===== src/rtl/conv_out_stage.sv =====
// Output stage of the convolution pipeline: drops pipeline-fill sums, clips the
// surviving sums to 8-bit pixels and buffers them in a small FIFO with a frame-end tag.
module conv_out_stage #(
  parameter int IMG_W = 12,
  parameter int IMG_H = 5,
  parameter int KSIZE = 5,
  parameter int DEPTH = 4
) (
  input  logic               clk,
  input  logic               reset,
  input  logic               in_valid,
  input  logic signed [16:0] in_sum,
  output logic               in_ready,
  output logic               out_valid,
  input  logic               out_ready,
  output logic [7:0]         out_data,
  output logic               out_last,
  output logic               frame_done
);

  localparam int CW = (IMG_W > 1) ? $clog2(IMG_W) : 1;
  localparam int RW = (IMG_H > 1) ? $clog2(IMG_H) : 1;
  localparam int AW = $clog2(DEPTH);

  typedef struct packed {
    logic [7:0] data;
    logic       last;
  } ent_t;

  logic [CW-1:0] col_q, col_d;
  logic [RW-1:0] row_q, row_d;
  logic [AW-1:0] wptr_q, wptr_d, rptr_q, rptr_d;
  logic [AW:0]   cnt_q, cnt_d;
  logic          fd_q, fd_d;
  ent_t          mem_q [DEPTH];

  logic          full, accept, pop, push, col_end, row_end;
  logic [7:0]    clip;
  ent_t          wr_ent, head;

  always_comb begin
    full      = (cnt_q == (AW+1)'(DEPTH));
    // reset gates in_ready directly so it reads 0 the whole time reset is held
    in_ready  = reset & ~full;
    out_valid = (cnt_q != '0);
    accept    = in_valid & in_ready;
    pop       = out_valid & out_ready;
    col_end   = (col_q == CW'(IMG_W-1));
    row_end   = (row_q == RW'(IMG_H-1));
    push      = accept && (int'(col_q) >= KSIZE-1) && (int'(row_q) >= KSIZE-1);

    if (in_sum < 17'sd0)        clip = 8'd0;
    else if (in_sum > 17'sd255) clip = 8'd255;
    else                        clip = in_sum[7:0];
    wr_ent.data = clip;
    wr_ent.last = row_end & col_end;

    col_d = col_q;
    row_d = row_q;
    if (accept) begin
      col_d = col_end ? '0 : col_q + 1'b1;
      if (col_end) row_d = row_end ? '0 : row_q + 1'b1;
    end
    fd_d = accept & row_end & col_end;

    wptr_d = push ? wptr_q + 1'b1 : wptr_q;
    rptr_d = pop  ? rptr_q + 1'b1 : rptr_q;
    case ({push, pop})
      2'b10:   cnt_d = cnt_q + 1'b1;
      2'b01:   cnt_d = cnt_q - 1'b1;
      default: cnt_d = cnt_q;
    endcase

    head       = mem_q[rptr_q];
    out_data   = out_valid ? head.data : 8'd0;
    out_last   = out_valid & head.last;
    frame_done = fd_q;
  end

  always_ff @(posedge clk or negedge reset) begin
    if (!reset) begin
      col_q  <= '0;
      row_q  <= '0;
      wptr_q <= '0;
      rptr_q <= '0;
      cnt_q  <= '0;
      fd_q   <= 1'b0;
    end else begin
      col_q  <= col_d;
      row_q  <= row_d;
      wptr_q <= wptr_d;
      rptr_q <= rptr_d;
      cnt_q  <= cnt_d;
      fd_q   <= fd_d;
    end
  end

  // Storage needs no reset: the occupancy count masks stale entries.
  always_ff @(posedge clk) begin
    if (push) mem_q[wptr_q] <= wr_ent;
  end

endmodule


===== config.mk =====
export PLATFORM = asap7
export DESIGN_NAME = conv_out_stage
export DESIGN_NICKNAME = d
export VERILOG_FILES = /design/src/rtl/conv_out_stage.sv
export SDC_FILE = /design/constraint.sdc
export NUM_CORES = 1
export LEC_CHECK = 0
export BUFFER_PORTS_ARGS = -buffer_cell BUFx2_ASAP7_75t_R
export CAP_MARGIN = 30
export CORE_ASPECT_RATIO = 1.5
export CORE_UTILIZATION = 40
export CORNER = BC
export DETAILED_ROUTE_END_ITERATION = 10
export GPL_TIMING_DRIVEN = 0
export SKIP_LAST_GASP = 1
export SYNTH_ARGS = -nofsm -noshare
export SYNTH_HDL_FRONTEND = slang
export SYNTH_SLANG_ARGS = --single-unit

===== constraint.sdc =====
# times in ps, capacitances in fF
create_clock -name clk -period 490 [get_ports clk]
set_input_delay 98 -clock clk [delete_from_list [all_inputs] [get_ports clk]]
set_output_delay 98 -clock clk [all_outputs]
set_load 1 [all_outputs]

===== asap7_excerpts/config.mk =====
# Excerpt of asap7/config.mk
# The design's config.mk overrides what is set with ?=.
export DONT_USE_CELLS          = *x1p*_ASAP7* *xp*_ASAP7*
export DONT_USE_CELLS          += SDF* ICG*
export MIN_ROUTING_LAYER       ?= M2
export MIN_CLK_ROUTING_LAYER   ?= M4
export MAX_ROUTING_LAYER       ?= M7

===== asap7_excerpts/tech.lef =====
# Excerpt of asap7/lef/asap7_tech_1x_201209.lef
LAYER M2
  TYPE ROUTING ;
  DIRECTION HORIZONTAL ;
  WIDTH 0.018 ;
  PITCH 0.045 0.036 ;
END M2
LAYER M3
  TYPE ROUTING ;
  DIRECTION VERTICAL ;
  PITCH 0.036 ;
  WIDTH 0.018 ;
END M3
LAYER M4
  TYPE ROUTING ;
  DIRECTION HORIZONTAL ;
  PITCH 0.048 ;
  WIDTH 0.024 ;
END M4
LAYER M5
  TYPE ROUTING ;
  DIRECTION VERTICAL ;
  PITCH 0.048 ;
  WIDTH 0.024 ;
END M5
LAYER M6
  TYPE ROUTING ;
  DIRECTION HORIZONTAL ;
  PITCH 0.064 ;
  WIDTH 0.032 ;
END M6
LAYER M7
  TYPE ROUTING ;
  DIRECTION VERTICAL ;
  PITCH 0.064 ;
  WIDTH 0.032 ;
  TYPE ROUTING ;
  DIRECTION VERTICAL ;
END M7
# Excerpt of asap7/lef/asap7sc7p5t_28_R_1x_220121a.lef
SITE asap7sc7p5t
  CLASS CORE ;
  SIZE 0.054 BY 0.270 ;
END asap7sc7p5t

===== asap7_excerpts/setRC.tcl =====
# Excerpt of asap7/setRC.tcl
# kohm/um and fF/um, for estimates until the routed wires are extracted.
set_layer_rc -layer M2 -resistance 4.62311E-02 -capacitance 1.84542E-01
set_layer_rc -layer M3 -resistance 3.63251E-02 -capacitance 1.53955E-01
set_layer_rc -layer M4 -resistance 2.03083E-02 -capacitance 1.89434E-01
set_layer_rc -layer M5 -resistance 1.93005E-02 -capacitance 1.71593E-01
set_layer_rc -layer M6 -resistance 1.18619E-02 -capacitance 1.76146E-01
set_layer_rc -layer M7 -resistance 1.25311E-02 -capacitance 1.47030E-01
set_wire_rc -signal -resistance 3.23151E-02 -capacitance 1.73323E-01
set_wire_rc -clock -resistance 5.13971E-02 -capacitance 1.44549E-01

===== asap7_excerpts/cells.lib =====
/* An excerpt, not the whole library; the values are those that the flow read. It holds, for a
   selection of cell families, the type with the most instances after synthesis. It also covers part
   of the worst setup path after synthesis. Some of that path's arcs have their delay table, in
   full. Further tables are examples, with their first few index points only. Units and nominal
   conditions, the same in each file, are given once. Everything else is left out. */
/* asap7/lib/NLDM/asap7sc7p5t_AO_RVT_FF_nldm_211120.lib.gz */
library (asap7sc7p5t_AO_RVT_FF_nldm_211120) {
  delay_model : table_lookup;
  capacitive_load_unit (1,ff);
  leakage_power_unit : "1pW";
  time_unit : "1ps";
  voltage_unit : "1V";
  nom_temperature : 0;
  nom_voltage : 0.77;
  operating_conditions (PVT_0P77V_0C) {
    process : 1;
    temperature : 0;
    voltage : 0.77;
  }
  power_lut_template (power_template_7x7_x1) {
    variable_1 : input_transition_time;
    variable_2 : total_output_net_capacitance;
  }
  cell (AO21x1_ASAP7_75t_R) {
    area : 0.08748;
    leakage_power () {
      value : 82.0151;
    }
    pin (Y) {
      direction : output;
      function : "(A1 * A2) + (B)";
      internal_power () {
        related_pin : "B";
        when : "(!A1 * !A2)";
        rise_power (power_template_7x7_x1) {
          index_1 ("5, 10, 20");
          index_2 ("0.72, 1.44, 2.88");
          values ( \
            "0.124563, 0.130423, 0.135505", \
            "0.118582, 0.123404, 0.128664", \
            "0.11508, 0.119451, 0.125006" \
          );
        }
      }
    }
    pin (A1) {
      direction : input;
      capacitance : 0.620008;
      rise_capacitance : 0.620008;
      fall_capacitance : 0.611597;
    }
    pin (A2) {
      direction : input;
      capacitance : 0.634173;
      rise_capacitance : 0.634173;
      fall_capacitance : 0.634001;
    }
    pin (B) {
      direction : input;
      capacitance : 0.634463;
      rise_capacitance : 0.626818;
      fall_capacitance : 0.634463;
    }
  }
}
/* asap7/lib/NLDM/asap7sc7p5t_INVBUF_RVT_FF_nldm_220122.lib.gz */
library (asap7sc7p5t_INVBUF_RVT_FF_nldm_211120) {
  cell (INVx1_ASAP7_75t_R) {
    area : 0.04374;
    leakage_power () {
      value : 32.6162;
    }
    pin (Y) {
      direction : output;
      function : "!A";
    }
    pin (A) {
      direction : input;
      capacitance : 0.683716;
      rise_capacitance : 0.683678;
      fall_capacitance : 0.683716;
    }
  }
}
/* asap7/lib/NLDM/asap7sc7p5t_OA_RVT_FF_nldm_211120.lib.gz */
library (asap7sc7p5t_OA_RVT_FF_nldm_211120) {
  lu_table_template (delay_template_7x7_x1) {
    variable_1 : input_net_transition;
    variable_2 : total_output_net_capacitance;
  }
  cell (OA21x2_ASAP7_75t_R) {
    area : 0.10206;
    leakage_power () {
      value : 118.393;
    }
    pin (Y) {
      direction : output;
      function : "(A1 * B) + (A2 * B)";
      timing () {
        related_pin : "A1";
        timing_sense : positive_unate;
        timing_type : combinational;
        cell_fall (delay_template_7x7_x1) {
          index_1 ("5, 10, 20, 40, 80, 160, 320");
          index_2 ("1.44, 2.88, 5.76, 11.52, 23.04, 46.08, 92.16");
          values ( \
            "16.9888, 19.4744, 23.5925, 30.8285, 44.4644, 71.2803, 124.764", \
            "18.0556, 20.5361, 24.6566, 31.9028, 45.534, 72.3642, 125.871", \
            "20.2547, 22.7275, 26.8179, 34.0033, 47.6281, 74.5127, 127.923", \
            "23.7309, 26.284, 30.5035, 37.8566, 51.5199, 78.3427, 131.831", \
            "29.0106, 31.7012, 36.047, 43.5237, 57.2979, 84.1206, 137.581", \
            "36.7434, 39.6477, 44.2654, 51.9074, 65.7758, 92.7177, 146.326", \
            "48.0763, 51.3305, 56.2412, 64.256, 78.4745, 105.434, 158.912" \
          );
        }
      }
    }
    pin (A1) {
      direction : input;
      capacitance : 0.618357;
      rise_capacitance : 0.61012;
      fall_capacitance : 0.618357;
    }
    pin (A2) {
      direction : input;
      capacitance : 0.64849;
      rise_capacitance : 0.64849;
      fall_capacitance : 0.648421;
    }
    pin (B) {
      direction : input;
      capacitance : 0.636321;
      rise_capacitance : 0.636321;
      fall_capacitance : 0.629252;
    }
  }
}
/* asap7/lib/NLDM/asap7sc7p5t_SIMPLE_RVT_FF_nldm_211120.lib.gz */
library (asap7sc7p5t_SIMPLE_RVT_FF_nldm_250407) {
  cell (NOR2x1_ASAP7_75t_R) {
    area : 0.08748;
    cell_leakage_power : 45.8729;
    leakage_power () {
      value : 45.8729;
    }
    pin (Y) {
      direction : output;
      function : "(!A * !B)";
    }
    pin (A) {
      direction : input;
      capacitance : 1.08944;
      rise_capacitance : 1.05275;
      fall_capacitance : 1.08944;
    }
    pin (B) {
      direction : input;
      capacitance : 1.10419;
      rise_capacitance : 1.10419;
      fall_capacitance : 1.10223;
    }
  }
}
/* asap7/lib/NLDM/asap7sc7p5t_SEQ_RVT_FF_nldm_220123.lib */
library (asap7sc7p5t_SEQ_RVT_FF_nldm_220123) {
  lu_table_template (delay_template_7x7) {
    variable_1 : input_net_transition;
    variable_2 : total_output_net_capacitance;
  }
  power_lut_template (passive_power_template_7x1) {
    variable_1 : input_transition_time;
  }
  cell (DFFASRHQNx1_ASAP7_75t_R) {
    area : 0.37908;
    pin (QN) {
      direction : output;
      function : "IQN";
      timing () {
        related_pin : "CLK";
        timing_sense : non_unate;
        timing_type : rising_edge;
        cell_fall (delay_template_7x7) {
          index_1 ("5, 10, 20, 40, 80, 160, 320");
          index_2 ("0.72, 1.44, 2.88, 5.76, 11.52, 23.04, 46.08");
          values ( \
            "36.5224, 40.4407, 46.7566, 56.3899, 71.9257, 99.6584, 153.253", \
            "38.0546, 41.9779, 48.2945, 57.9249, 73.4601, 101.169, 154.744", \
            "40.8568, 44.7739, 51.0991, 60.73, 76.2625, 103.966, 157.508", \
            "45.0069, 48.9207, 55.2367, 64.8754, 80.4174, 108.155, 161.747", \
            "50.5199, 54.4289, 60.7485, 70.3828, 85.9414, 113.695, 167.257", \
            "57.7569, 61.6462, 67.9493, 77.5765, 93.1119, 120.851, 174.49", \
            "66.8251, 70.6945, 76.9778, 86.5942, 102.135, 129.85, 183.41" \
          );
        }
      }
    }
    pin (CLK) {
      direction : input;
      capacitance : 0.503152;
      rise_capacitance : 0.503152;
      fall_capacitance : 0.502958;
    }
    pin (D) {
      direction : input;
      capacitance : 0.623429;
      rise_capacitance : 0.623429;
      fall_capacitance : 0.620511;
    }
    pin (RESETN) {
      direction : input;
      capacitance : 0.802909;
      rise_capacitance : 0.802909;
      fall_capacitance : 0.800303;
    }
    pin (SETN) {
      direction : input;
      capacitance : 1.16446;
      rise_capacitance : 1.16211;
      fall_capacitance : 1.16446;
    }
    ff (IQN,IQNN) {
      clear : "!SETN";
      clocked_on : "CLK";
      next_state : "!D";
      preset : "!RESETN";
    }
  }
  cell (DFFHQNx1_ASAP7_75t_R) {
    area : 0.2916;
    leakage_power () {
      value : 150.698;
    }
    pin (QN) {
      direction : output;
      function : "IQN";
    }
    pin (CLK) {
      direction : input;
      capacitance : 0.52201;
      rise_capacitance : 0.517449;
      fall_capacitance : 0.52201;
      internal_power () {
        when : "(!D * !QN)";
        fall_power (passive_power_template_7x1) {
          index_1 ("5, 10");
          values ( \
            "0.729938, 0.724046" \
          );
        }
      }
    }
    pin (D) {
      direction : input;
      capacitance : 0.62135;
      rise_capacitance : 0.62135;
      fall_capacitance : 0.619256;
    }
    ff (IQN,IQNN) {
      clocked_on : "CLK";
      next_state : "!D";
    }
  }
}

# [The excerpt's cells in the synthesized netlist]
[synth_cell_usage] cell="AO21x1" n=38 area_um2=3.324
[synth_cell_usage] cell="NOR2x1" n=38 area_um2=3.324
[synth_cell_usage] cell="DFFHQNx1" n=36 area_um2=10.498
[synth_cell_usage] cell="INVx1" n=31 area_um2=1.356
[synth_cell_usage] cell="OA21x2" n=20 area_um2=2.041
[synth_cell_usage] cell="DFFASRHQNx1" n=15 area_um2=5.686
[synth_cell_usage] cell="other types (22)" n=97 area_um2=11.022
[synth_cell_usage] cell="all cells" n=275 area_um2=37.252

# [Worst setup path after synthesis, arc by arc]
# Ideal clock, no wire load.
[synth_launch] path_kind="register -> output" launch_clk_at_ps=0.0
[synth_path_arcs] cell="DFFASRHQNx1" pins="CLK -> QN" edge_in_out="rise -> fall" input_transition_ps=0.0 fanout=2 load_cap_fF=1.15 cell_delay_ps=37.3
[synth_path_arcs] cell="BUFx2" pins="A -> Y" edge_in_out="fall -> fall" input_transition_ps=17.2 fanout=10 load_cap_fF=9.52 cell_delay_ps=27.8
[synth_path_arcs] cell="BUFx2" pins="A -> Y" edge_in_out="fall -> fall" input_transition_ps=26.4 fanout=10 load_cap_fF=6.41 cell_delay_ps=26.6
[synth_path_arcs] cell="OA211x2" pins="A1 -> Y" edge_in_out="fall -> fall" input_transition_ps=19.2 fanout=1 load_cap_fF=0.62 cell_delay_ps=23.8
[synth_path_arcs] cell="OA21x2" pins="A1 -> Y" edge_in_out="fall -> fall" input_transition_ps=9.2 fanout=1 load_cap_fF=1.00 cell_delay_ps=17.1
[synth_capture] arrival_ps=132.6 required_time_ps=392.0 setup_slack_ps=259.4

==> results.txt <==
- Counting every sink on the clock net gives 51.
- For the worst setup path, the data required time is roughly 390 ps.
- M3 Routed Length: between 300 and 400 µm
* Pin count of the biggest net entering global routing: 18
* Final weighted congestion in routability-driven placement: 0.534
- Count of standard-cell rows: 43
* IO Port Bufs: 32
* Non-Filler Cell Area, Final: 43.6 µm²
- Critical path's top delay family: buffers and inverters
- In this design, the critical path's most frequently occurring cell is BUFx2.
- In the synthesized netlist, the number of instances is 275.
- Walking the worst path, the cells encountered are BUFx2 -> BUFx2 -> OA211x2 -> OA21x2 -> BUFx2.
- Netlist area before placement: 37.3 µm²
- Global-route total usage across every layer: 0.0631
* Initial standard-cell utilization of the core: 0.410
- The critical path starts at rptr_q[0]$_DFFE_PN0P_.
- Antenna Violating Nets Remaining: 0
- Share of final-layout standard cells stronger than drive strength 1: 0.359
- Data arrival, critical path: 205 ps
- Across all layers, the routed design uses around 2400 vias.
- In the final layout, the multi-input gates occupy 17.6 µm².
- After synthesis, the netlist uses 28 different library cells.
- After detailed routing, the average wire length per cell comes to between 1.5 and 2 µm.
- Count of placed standard cells including taps: about 410
- Wire segments on M4 add up to 37 µm in the final route.
- CTS root buf: BUFx4
- Slew of the pin with the lowest slew margin: between 50 and 60 ps
- Number of buffers and inverters on the critical path: 3
- Run status: finished, final reports clean
- Post-route fraction of the period consumed by the critical path: 0.619
- Sequential cell area fraction in the yosys report: 0.434
* Total Nets Final: 349
- Startpoint of the most critical hold path: mem_q[3][5]$_DFFE_PP_
- For this run, the slowest stage of the critical path takes around 43 ps.
- Routed vias/inst: 5.83
- The design draws approximately 600 µW.
* Setup TNS: 0 ps
* Slew Limit Fails: 0
- In the routed design, unresolved DRC markers number 0.
- Summing all placed instances gives a cell area of approximately 43 µm².
- Averaged over all synthesized cells, the footprint is ~0.14 µm².
- The worst setup path is launched from a flop.
- Once routing completed, OpenROAD measured the worst setup slack at 187 ps.
- The synthesized design contains 51 register bits.
- Top Metal Used: M5
* Remaining global-route overflow: 0
- Filler cells: about 490
* P&R area growth vs syn: 17.0%
- Once detailed placement completed, the half-perimeter wirelength came to a little over 500 µm.
- Power spread over the standard cell area amounts to between 10000 and 15000 nW/µm².
* Cell type of the slowest stage on the worst timing path: DFFASRHQNx1
- The worst pin sits at a relative slew slack of 0.819.
- Crit path time final: between 300 and 400 ps
- The number of antenna diodes in the final layout is 0.
- Drt first pass iters: 2
- Final-report hold violation count: 0
- In the final layout, flip-flops and latches occupy approximately 16 µm².
- Via count of the first global-routing pass: ~2200
- Number of setup buffers added after CTS: 0
- Setup repair after global routing left no endpoint under its margin.
- Clock slew at the register clock pins of the worst setup and hold paths: 19 ps
- In this run, the number of DRC markers left after iteration 0 of detailed routing was 59.
- For this design the top-level I/O count stands at 33.
* Total wirelength of the detailed-routed design: roughly 700 µm
* Commonest non-fill, non-tap cell in the layout: BUFx2
- Crit Path Category: flop to primary output
- Horizontal die dimension: between 9 and 10 µm
- Derived from the worst setup path, the maximum achievable clock frequency is roughly 3.3 GHz.
- M2 layer wirelength in the final routing: 262 µm
* Final Setup Violations: 0
* Critical path fanouts, max: 10
* Clock tree from TritonCTS: built
- Clock Latency Late Sink: 44 ps
* Class of the tightest hold or removal check: flop to flop
- Yosys Warn Count: 1
- Core region area: between 90 and 100 µm²
* Leakage power total: between 0.02 and 0.03 µW
- Die ar.: 137 µm²
- Final cell count without fillers: just over 400
* Peak supply drop: 0.00362 V
- First-pass GRT wire length: approximately 1100 µm
- Between clock sinks in the finished design, the worst skew comes to between 3 and 4 ps.
* Post-place setup slack: around 210 ps
- Buffers inserted to repair hold after CTS numbered 0.
* Start of the worst register-to-register path: cnt_q[0]$_DFFE_PN0P_
- Clock buffer depth: 2
- The worst setup path is captured at a primary output.
* Depth of the CTS H-tree: 2
- CTS-repair resized insts: 0
- Maximum Capacitance Violations: 0
- Leaving out fill and tap cells, the most frequent cells in the layout are BUFx2 (41), NOR2x1 (38), AO21x1 (38), DFFHQNx1 (36), INVx1 (31).
- The die is ~14 µm tall.
- Counting the buffers created by CTS gives 5.
[path summary, 6_finish.rpt]
check,cells past startpoint,slack (ps),to
min in group asynchronous,1,55,row_q[1]$_DFFE_PN0P_
max in group asynchronous,1,418,rptr_q[1]$_DFFE_PN0P_
worst min register to register,2,49,mem_q[3][5]$_DFFE_PP_
worst min-delay path,2,49,mem_q[3][5]$_DFFE_PP_
worst max register to register,7,293,mem_q[2][7]$_DFFE_PP_
worst max-delay path,5,187,out_data[4]
[layer usage]
metal  GRT usage  vias to the layer above
M7             0                        -
M6             0                        0
M4        0.0178                       23
M3         0.134                       85
M2         0.129                     1318
M5        0.0258                        0
M1             -                      993
[power breakdown]
part	total [µW]	leakage, µW	internal [µW]	switching [µW]
combinational	260	0.0195	150	110
sequential	248	0.00623	212	35.8
clock	93.0	0.000696	43.6	49.4
total	601	0.0264	406	195
[registers in the layout (all words and copies together) (netlist names)]
register	cells
rptr_q	2
col_q	4
wptr_q	2
frame_done	1
row_q	3
mem_q	36
cnt_q	3
[Yosys cell counts (all sizes together)]
| library cell | number | area, µm² |
|---|---|---|
| AO21 | 41 | 3.63 |
| OA21 | 20 | 2.04 |
| AO22 | 1 | 0.131 |
| NAND2 | 21 | 1.90 |
| TIEHI | 1 | 0.0437 |
| OR4 | 1 | 0.102 |
| OR5 | 1 | 0.117 |
| XNOR2 | 8 | 1.28 |
| DFFASRHQN | 15 | 5.69 |
| XOR2 | 2 | 0.321 |
| AND3 | 9 | 0.787 |
| AND2 | 6 | 0.525 |
| OAI21 | 1 | 0.117 |
| NAND3 | 1 | 0.160 |
| NOR2 | 41 | 3.76 |
| INV | 31 | 1.36 |
| BUF | 15 | 2.03 |
| AOI21 | 1 | 0.117 |
| DFFHQN | 36 | 10.5 |
| OR3 | 1 | 0.0875 |
| OA211 | 19 | 2.22 |
| OA22 | 1 | 0.146 |
| AND4 | 2 | 0.204 |
[area by class of cell]
type	count	share of cell area
tie	15	0.0151
buffer	15	0.0465
sequential	51	0.371
timing repair buffer	32	0.0535
tap	86	0.0575
clock buffer	8	0.0204
inverter	31	0.0311
multi-input combinational	177	0.405
[worst min-delay path, cell delays in order, from the launching register on]
cell	delay, ps
DFFHQNx1	40
NOR2x1	10
AO21x1	13
[per-stage QoR]
stage / hold WS [ps] / utilization
floorplan: 47.8 / -
global placement: 48.8 / 0.470
detailed placement: 48.7 / 0.470
CTS: 49.3 / 0.480
global route: 50.7 / 0.480
finish: 49.4 / 0.480
[cell families after synthesis]
kind of cell,share of synthesized area
buf+inv,0.0908
xor+xnor,0.0431
compound gates,0.225
other cells,0.00117
simple gates,0.205
flops,0.434
Power figures use the tool's default switching activity.
